File: config.mk
export PLATFORM = ihp-sg13g2
export DESIGN_NAME = multiplicador_seq
export DESIGN_NICKNAME = d
export VERILOG_FILES = /design/src/rtl/multiplicador_seq.sv
export SDC_FILE = /design/constraint.sdc
export NUM_CORES = 1
export LEC_CHECK = 0
export CORE_MARGIN = 20
export CORE_UTILIZATION = 56
export DETAILED_ROUTE_END_ITERATION = 10
export DONT_BUFFER_PORTS = 1
export PLACE_DENSITY = 0.76
export SYNTH_ARGS = -nofsm -noshare
export SYNTH_HDL_FRONTEND = slang
export SYNTH_SLANG_ARGS = --single-unit
File: constraint.sdc
create_clock -name clk_100M -period 1.4 [get_ports clk_100M]
set_input_delay 0.07 -clock clk_100M [delete_from_list [all_inputs] [get_ports clk_100M]]
set_output_delay 0.07 -clock clk_100M [all_outputs]
set_load 0.03 [all_outputs]
File: src/rtl/multiplicador_seq.sv
// Sequential shift-add multiplier: one partial product per clock, with a start/busy/done handshake.
// Define MULT_SIGNED_EN for two's-complement operands (sign-magnitude around the unsigned core).
module multiplicador_seq #(
  parameter int WIDTH = 4
) (
  input  logic               clk_100M,
  input  logic               rst,
  input  logic               start,
  input  logic [WIDTH-1:0]   a,
  input  logic [WIDTH-1:0]   b,
  output logic               busy,
  output logic               done,
  output logic [2*WIDTH-1:0] c
);

  localparam int PW = 2 * WIDTH;
  localparam int CW = $clog2(WIDTH + 1);

  typedef enum logic [1:0] {
    IDLE = 2'd0,
    CALC = 2'd1,
    FIN  = 2'd2
  } state_t;

  state_t           state_q, state_d;
  logic [PW-1:0]    mcand_q, mcand_d;
  logic [WIDTH-1:0] mplier_q, mplier_d;
  logic [PW-1:0]    acc_q, acc_d;
  logic [CW-1:0]    cnt_q, cnt_d;
  logic [PW-1:0]    c_q, c_d;
  logic [PW-1:0]    acc_sum;
  logic [WIDTH-1:0] a_mag, b_mag;

`ifdef MULT_SIGNED_EN
  logic sign_q, sign_d;

  // |-2^(WIDTH-1)| wraps back to 2^(WIDTH-1), which is correct as an unsigned magnitude.
  assign a_mag = a[WIDTH-1] ? WIDTH'(~a + 1'b1) : a;
  assign b_mag = b[WIDTH-1] ? WIDTH'(~b + 1'b1) : b;
`else
  assign a_mag = a;
  assign b_mag = b;
`endif

  assign acc_sum = acc_q + (mplier_q[0] ? mcand_q : '0);

  always_comb begin
    // NOTE: every _d defaults to its _q before the case, so no path can infer a latch.
    state_d  = state_q;
    mcand_d  = mcand_q;
    mplier_d = mplier_q;
    acc_d    = acc_q;
    cnt_d    = cnt_q;
    c_d      = c_q;
`ifdef MULT_SIGNED_EN
    sign_d   = sign_q;
`endif

    case (state_q)
      IDLE: begin
        if (start) begin
          state_d  = CALC;
          mcand_d  = {{WIDTH{1'b0}}, a_mag};
          mplier_d = b_mag;
          acc_d    = '0;
          cnt_d    = CW'(WIDTH);
`ifdef MULT_SIGNED_EN
          sign_d   = a[WIDTH-1] ^ b[WIDTH-1];
`endif
        end
      end

      CALC: begin
        acc_d    = acc_sum;
        mcand_d  = mcand_q << 1;
        mplier_d = mplier_q >> 1;
        cnt_d    = cnt_q - 1'b1;
        // The last iteration publishes the sum including its own partial product.
        if (cnt_q == CW'(1)) begin
          state_d = FIN;
`ifdef MULT_SIGNED_EN
          c_d     = sign_q ? PW'(~acc_sum + 1'b1) : acc_sum;
`else
          c_d     = acc_sum;
`endif
        end
      end

      FIN: begin
        state_d = IDLE;
      end

      default: begin
        state_d = IDLE;
      end
    endcase
  end

  always_ff @(posedge clk_100M) begin
    if (rst) begin
      state_q  <= IDLE;
      mcand_q  <= '0;
      mplier_q <= '0;
      acc_q    <= '0;
      cnt_q    <= '0;
      c_q      <= '0;
`ifdef MULT_SIGNED_EN
      sign_q   <= 1'b0;
`endif
    end else begin
      // NOTE: non-blocking so every flop updates from the pre-edge values of the others.
      state_q  <= state_d;
      mcand_q  <= mcand_d;
      mplier_q <= mplier_d;
      acc_q    <= acc_d;
      cnt_q    <= cnt_d;
      c_q      <= c_d;
`ifdef MULT_SIGNED_EN
      sign_q   <= sign_d;
`endif
    end
  end

  assign busy = (state_q == CALC);
  assign done = (state_q == FIN);
  assign c    = c_q;

endmodule

==> impl_metrics.yaml, run 1 <==
outcome:
  outcome: "finished clean"
power:
  p_leak_uw: 0.134
  p_per_area_mw_per_mm2: 475
  ir_drop_uv: 6020
  power_uw: 1980
setup_path:
  r2r-start: "mcand_q[1]"
  worstPathCellList: "a22oi_1 > a221oi_1 > buf_2 > nor4_2 > o21ai_1 > a21o_1 > and3_1 > or4_1"
  crit_cells: 8
  r2r_end: "acc_q[7]"
  required_ns: 1.51
  worst_setup_path_end_kind: "register"
  crit_family: "compound AO/OA/AOI/OAI gates"
  crit_arrival_ns: 1.48
  endpoint: "acc_q[7]"
  crit_type: "reg -> reg"
  cp-startpoint: "mcand_q[1]"
  r2r_setup_slack_ns: 0.03
  cp_num_buf_inv: 1
  cpPeakStageDelay_ns: 0.20
  r2r_cells: 8
  cp_max_fo: 5
  cp-start-kind: "register"
  cp_slowest_cell: "dfrbpq_2"
floorplan:
  coreArea_mm2: 0.00610
  initial_utilization: 0.601
  die_y_um: 121
  dieArea_mm2: 0.0146
  n_tap_cell: 0
  die_x_um: 121
  placementRows: 20
  num_io_pins: 21
sta:
  period_share: 0.976
  rsz0062_at_grt: "yes"
  worst_pin_slew_ns: 0.275
  post-route-min-period_ns: 1.37
  finalHoldViolations: 0
  finClkSkew_ns: 0.00468
  drv_fanout: 0
  slew_headroom: 0.890
  max_freq_mhz: 732
  slew_viol_final: 0
  worst_slack_ns: 0.0342
  final-setup-viol-count: 0
synthesis:
  synthFlopType: "dfrbpq_1"
  synth_cell_types: 33
  netlist.area_leader.share: 0.441
  ys.warnings.count: 1
  yosys-top-cells-area: "dfrbpq_1, nand2_1, nor2_1"
  seq_area_frac_synth: 0.441
  ys_ff_latch: 33
  yosysMostFrequentCell: "nand2_1"
  netlist_area_mm2: 0.00366
  synth_common_cells: "nand2_1, dfrbpq_1, nor2_1"
  synth_top_cell_by_area: "dfrbpq_1"
  syn_inst: 253
  synth.avg_cell_area_um2: 14.5
cts:
  htreeDepth: 3
  cts_tree: "done"
  cts_buffers: 9
  clk_latency_ns: 0.23
  cts_num_sinks: 33
  cts_root_buf: "buf_4"
  clkTransAtPathRegs_ns: 0.04
  ctsLongestPathBuffers: 2
run:
  cap_violations: 0
placement:
  hpwl_um: 4560
  place_area_mm2: 0.00387
  io_buffers: 0
  place_ws_ns: 0.0320
  gp_congestion: 0.484
global_route:
  grt_first_pass_wirelength_um: 10400
  grt-ovfl-total: 0
  antenna_found_initial: 0
  track_usage: 0.0646
  grt_pass1_vias: 1781
  grt_start_max_net_pins: 26
route:
  wire_per_inst_um: 20.2
  antenna_left: 0
  via_per_inst: 5.78
  drt_pass1_iterations: 4
  num_vias: 1838
  drtIter0Drc: 164
  drc_errors: 0
  drt-total-wl_um: 6440
worst_hold_path:
  min_from: "rst"
  holdCritPathClass: "in -> reg"
finish:
  fin_nets: 324
  drive_above_1_share: 0.0723
  antennaDiodeCount: 0
  fin_area_mm2: 0.00417
  fillCellCount: 319
  area.growth.synth_to_final_pct: 14.0
through the flow:
stage	setup TNS, ns	cells	utilization	hold WS (ns)
2_1_floorplan	0	285	-	0.184
3_3_place_gp	0	291	0.635	0.137
3_5_place_dp	0	291	0.635	0.140
4_1_cts	0	310	0.671	0.0102
5_1_grt	-0.310	318	0.685	0.00426
6_report	0	318	0.685	0.0136
how the worst min path moves through the flow:
stage            endpoint  cells past startpoint
6_report         acc_q[5]                      2
5_1_grt          acc_q[5]                      2
4_1_cts          acc_q[5]                      2
3_5_place_dp         c[6]                      1
3_3_place_gp         c[6]                      1
2_1_floorplan  mcand_q[0]                      2
power by group:
part,switching [uW],internal (uW)
clock,238,250
combinational,100,50.8
sequential,28.0,1320
total,366,1620
final cells by class:
class                           instances  area [um^2]  share of cell area
Multi-Input combinational cell        192         1810               0.433
Sequential cell                        33         1620               0.389
Timing Repair Buffer                   32          270              0.0648
Tie cell                               33          240              0.0574
Clock buffer                            9          131              0.0313
Inverter                               12         65.3              0.0156
Clock inverter                          7         38.1             0.00913
repair_timing:
item / CTS / global route
resized for setup: 0 / 7
setup endpoints to repair: 0 / 7
hold buffers: 3 / 0
hold endpoints to repair: 25 / 0
setup buffers: 0 / 4
cells by family after synthesis:
logic type	count (synthesis)	share of synthesized area
buffers and inverters	27	0.0669
DFF	33	0.441
other	1	0.00198
muxes	1	0.00495
xor gates and xnor gates	10	0.0396
and+or+nand+nor	127	0.295
AOI/OAI and AO/OA	54	0.150
worst register-to-register path, stage by stage (launching register included):
cell and delay (ns):
dfrbpq_2 0.20, a22oi_1 0.19, a221oi_1 0.08, buf_2 0.11, nor4_2 0.15, o21ai_1 0.09
a21o_1 0.14, and3_1 0.09, or4_1 0.20
sequential cells by signal (all words and copies together), names as in the netlist:
signal and flops:
acc_q 8, c 8, mcand_q 8, mplier_q 4, cnt_q 3, state_q 2
routing by layer:
metal,global-route usage,up-vias,wire [um]
Metal5,0,-,0
Metal4,0,0,181
Metal3,0.100,43,2710
Metal2,0.166,810,3540
Metal1,-,985,-
cell usage in the layout, fill, tap and decap left out, types with 5 or more instances in the layout:
cell type  instances
buf_4              9
xnor2_1            7
a22oi_1           11
inv_1             19
nand3_1           12
nand2_1           42
a21oi_1           20
o21ai_1           14
nor3_1             9
nor2_1            33
buf_1             23
a221oi_1           5
tiehi             33
and2_1             7
dfrbpq_1          30
buf_2              6
(Power assumes the default switching activity.)
==> run 2, diff against run 1 <==
Settings changed: CORE_UTILIZATION 56 to 58, CTS_BUF_LIST set to sg13g2_buf_2, PLACE_DENSITY 0.76 to 0.78, SETUP_SLACK_MARGIN set to 0.1.
==> run 2 against run 1 <==
Total power decreased by 5.3%. Setup slack got worse by 0.0044 ns. Routed wire length increased by 4.1%. Largest power group unchanged. Highest routed layer unchanged.
==> impl_metrics.yaml, run 2 (synthesized netlist as in run 1, its figures left out) <==
outcome:
  outcome: "finished clean"
setup_path:
  cp-startpoint: "acc_q[1]"
  cp_num_buf_inv: 2
  cpPeakStageDelay_ns: 0.21
  cp_slowest_cell: "dfrbpq_2"
  worst_setup_path_end_kind: "register"
  cp_max_fo: 4
  crit_type: "reg -> reg"
  required_ns: 1.53
  worstPathCellList: "a22oi_1 > a221oi_1 > buf_2 > or4_1 > a22oi_1 > or2_1 > buf_1 > nor2_1 > or4_1"
  crit_family: "simple AND/OR/NAND/NOR gates"
  r2r_end: "acc_q[7]"
  r2r-start: "acc_q[1]"
  crit_arrival_ns: 1.50
  cp-start-kind: "register"
  r2r_cells: 9
  r2r_setup_slack_ns: 0.03
finish:
  fin_util: 0.719
  mostFrequentLayoutCells: "nand2_1, tiehi, nor2_1, buf_1, dfrbpq_1"
  fillCellCount: 287
  fin_nets: 340
  area.growth.synth_to_final_pct: 17.5
  drive_above_1_share: 0.0868
  multiInputGateArea_mm2: 0.00181
  regArea_mm2: 0.00163
  final_common_cell: "nand2_1"
  antennaDiodeCount: 0
placement:
  hpwl_um: 4700
  gp_congestion: 0.487
  io_buffers: 0
route:
  antenna_left: 0
  num_vias: 1891
  drtIter0Drc: 133
  via_per_inst: 5.66
  drt_pass1_iterations: 4
  drc_errors: 0
  drt-total-wl_um: 6700
  wire_per_inst_um: 20.1
worst_hold_path:
  min_from: "a[1]"
  holdPathStages: 4
  holdCritPathClass: "in -> reg"
  holdPathEnd: "mcand_q[1]"
cts:
  cts_root_buf: "buf_2"
  htreeDepth: 3
  clk_latency_ns: 0.24
  ctsLongestPathBuffers: 2
  cts_tree: "done"
  clkTransAtPathRegs_ns: 0.06
  cts_buffers: 9
  cts_num_sinks: 33
run:
  cap_violations: 0
sta:
  worst_pin_slew_ns: 0.280
  slew_headroom: 0.888
  finClkSkew_ns: 0.00638
  max_freq_mhz: 730
  post-route-min-period_ns: 1.37
  period_share: 0.979
  timing.hold.ws_ns: 0.0119
  slew_viol_final: 0
  final-setup-viol-count: 0
  rsz0062_at_grt: "yes"
  drv_fanout: 0
  finalHoldViolations: 0
floorplan:
  n_tap_cell: 0
  num_io_pins: 21
  die_y_um: 119
  coreArea_mm2: 0.00599
  placementRows: 20
  dieArea_mm2: 0.0143
  initial_utilization: 0.612
  die_x_um: 119
global_route:
  antenna_found_initial: 0
  grt-ovfl-total: 0
  track_usage: 0.0647
  grt_pass1_vias: 1663
  grt_start_max_net_pins: 26
  grt_first_pass_wirelength_um: 10100
power:
  p_per_area_mw_per_mm2: 437
  p_leak_uw: 0.126
  ir_drop_uv: 4020
  power_uw: 1880
[run 2: cell types whose count changed in the layout (fill, tap and decap cells not counted), moves of 2 or more]
cell | previous run | this run
buf_2 | 6 | 17
buf_1 | 23 | 32
buf_4 | 9 | 0
dlygate4sd3_1 | 3 | 7
dfrbpq_1 | 30 | 28
dfrbpq_2 | 3 | 5
[run 2: through the flow]
step / setup WS, ns / instances / TNS, ns / cell area (um^2)
3_5_place_dp: 0.0444 / 295 / 0 / 3910
5_1_grt: -0.0343 / 334 / -0.0982 / 4300
4_1_cts: 0.0984 / 319 / 0 / 4150
6_report: 0.0298 / 334 / 0 / 4300
3_3_place_gp: 0.105 / 295 / 0 / 3910
2_1_floorplan: 0.105 / 285 / 0 / 3900
[run 2: routing by layer]
layer   vias up  routed length (um)  GRT usage
Metal4        0                 240          0
Metal5        -                   0          0
Metal3       55                2620     0.0944
Metal1     1010                   -          -
Metal2      826                3840      0.175
[run 2: cell type report]
cell class                      instances  area share
Tie cell                               33      0.0556
Clock inverter                          7     0.00885
Sequential cell                        33       0.378
Inverter                               12      0.0156
Clock buffer                            9      0.0190
Multi-Input combinational cell        192       0.420
Timing Repair Buffer                   48       0.103
[run 2: timing repair]
item / in CTS / in global routing
pin swaps: 8 / 13
endpoints found under the hold margin: 25 / 2
gates resized for setup: 9 / 3
endpoints found under the setup margin: 5 / 9
setup buffers: 3 / 9
hold buffers: 5 / 2
[run 2: how the worst max path moves through the flow]
stage                    end  slack [ns]  depth (start not counted)
global placement    acc_q[7]        0.10                          7
detailed placement      c[3]        0.04                          9
floorplan               c[5]        0.11                          7
global route        acc_q[7]       -0.03                          9
finish              acc_q[7]        0.03                          9
CTS                 acc_q[7]         0.1                          7
[run 2: report_power, final]
part,internal [uW],total (uW),switching [uW]
clock,141,370,229
combinational,64.1,172,107
sequential,1310,1340,26.8
[run 2: worst reg2reg max path, delay by kind of cell (launching register included)]
| kind | cells | stage delay [ns] |
|---|---|---|
| flip-flops | 1 | 0.21 |
| buffers and inverters | 2 | 0.19 |
| AND/OR/NAND/NOR | 4 | 0.53 |
| AO/OA/AOI/OAI | 3 | 0.34 |
==> run 3, diff against run 2 <==
Settings changed: PLACE_DENSITY 0.78 to not set, PLACE_DENSITY_LB_ADDON set to 0.2.
==> run 3 against run 2 <==
Via count shrank 1.0%. Largest cell class unchanged. Sequential share of layout area grew 0.49 points. Clock skew grew 0.0079 ns. Register-to-register slack gained 0.02 ns. Fmax grew 1.3%. Sequential cell count is the same. Setup slack gained 0.018 ns. Final cell count shrank 0.90%. Sequential power is essentially flat. First-iteration DRC count is the same. Clock-buffer cell count is the same. Routed wire length shrank 2.2%.
==> impl_metrics.yaml, run 3 (synthesized netlist as in run 1, its figures left out) <==
outcome:
  outcome: "finished clean"
sta:
  slew_viol_final: 0
  post-route-min-period_ns: 1.35
  worst_pin_slew_ns: 0.404
  max_freq_mhz: 740
  period_share: 0.966
  finalHoldViolations: 0
  rsz0062_at_grt: "yes"
  final-setup-viol-count: 0
  drv_fanout: 0
  finClkSkew_ns: 0.0143
  slew_headroom: 0.839
cts:
  cts_tree: "done"
  cts_num_sinks: 33
  ctsLongestPathBuffers: 2
  clkTransAtPathRegs_ns: 0.07
  clk_latency_ns: 0.25
  cts_root_buf: "buf_2"
  cts_buffers: 9
  htreeDepth: 3
finish:
  drive_above_1_share: 0.0906
  fin_cells: 331
  area.growth.synth_to_final_pct: 16.1
  final_common_cell: "nand2_1"
  fin_nets: 337
  antennaDiodeCount: 0
  fin_util: 0.710
  mostFrequentLayoutCells: "nand2_1, buf_1, tiehi"
setup_path:
  cp_max_fo: 5
  worst_setup_path_end_kind: "register"
  cp_slowest_cell: "dfrbpq_2"
  crit_arrival_ns: 1.48
  cp-startpoint: "mcand_q[1]"
  worstPathCellList: "a22oi_1 > a221oi_1 > buf_2 > nor4_2 > o21ai_1 > a21o_1 > and3_1 > or4_1"
  crit_type: "reg -> reg"
  cpPeakStageDelay_ns: 0.22
  cp-start-kind: "register"
  r2r-start: "mcand_q[1]"
  required_ns: 1.53
route:
  drt-total-wl_um: 6550
  wire_per_inst_um: 19.8
  wl_metal3_um: 2660
  num_vias: 1872
  drc_errors: 0
  via_per_inst: 5.66
  drtIter0Drc: 133
  antenna_left: 0
  wl_metal4_um: 313
  drt-metal2-wl_um: 3580
  drt_pass1_iterations: 4
floorplan:
  coreArea_mm2: 0.00599
  die_y_um: 119
  num_io_pins: 21
  n_tap_cell: 0
  dieArea_mm2: 0.0143
  initial_utilization: 0.612
  placementRows: 20
  die_x_um: 119
run:
  cap_violations: 0
worst_hold_path:
  holdCritPathClass: "in -> reg"
  min_from: "a[1]"
global_route:
  grt-ovfl-total: 0
  track_usage: 0.0662
  antenna_found_initial: 0
  grt_start_max_net_pins: 26
  grt_pass1_vias: 1779
  grt_first_pass_wirelength_um: 10600
placement:
  gp_congestion: 0.489
  hpwl_um: 4700
  io_buffers: 0
  place.detailed.instances: 296
power:
  ir_drop_uv: 8880
  p_leak_uw: 0.122
  p_per_area_mw_per_mm2: 438
-- run 3: power by group --
group	internal, uW	total [uW]	switching, uW
sequential	1310	1340	26.7
combinational	54.3	158	104
clock	141	368	227
total	1510	1860	358
-- run 3: worst paths after layout --
| check | end | slack, ns | cells past startpoint |
|---|---|---|---|
| worst max-delay path | acc_q[7] | 0.05 | 8 |
| worst min register to register | mplier_q[1] | 0.32 | 2 |
| worst max register to register | acc_q[7] | 0.05 | 8 |
| worst min-delay path | mcand_q[1] | 0.008 | 4 |
-- run 3: layout make-up --
cell class / count / area [um^2]
inverter: 12 / 65.3
clock inverter: 7 / 38.1
multi-input combinational: 192 / 1840
clock buffer: 9 / 81.6
sequential: 33 / 1630
timing repair buffer: 45 / 363
fill: 312 / 1730
tie: 33 / 240
-- run 3: stage by stage --
stage,hold slack (ns),total power (uW),setup WS [ns],area (um^2),setup TNS (ns)
floorplan,0.184,1470,0.105,3900,0
global placement,0.137,1490,0.0833,3910,0
detailed placement,0.138,1490,0.0400,3910,0
CTS,0.00649,1860,0.0827,4160,0
global route,0.00825,1930,-0.0342,4250,-0.0566
finish,0.00817,1860,0.0479,4250,0
-- run 3: worst max-delay path, delay by kind of cell (launching register included) --
kind                   cells  cell delay [ns]
AND/OR/NAND/NOR            3             0.40
flip-flops                 1             0.22
buffers and inverters      1             0.12
AO/OA/AOI/OAI              4             0.49
-- run 3: what timing repair did --
item / in CTS / in global routing
setup buffers: 9 / 3
pin swaps: 9 / 13
endpoints found under the hold margin: 25 / 0
setup endpoints to repair: 5 / 12
resized for setup: 5 / 10
hold buffers: 3 / 0
-- run 3: metal layers --
| metal | part of all wire | GRT usage |
|---|---|---|
| Metal5 | 0 | 0 |
| Metal4 | 0.048 | 0 |
| Metal3 | 0.41 | 0.0946 |
| Metal2 | 0.55 | 0.182 |
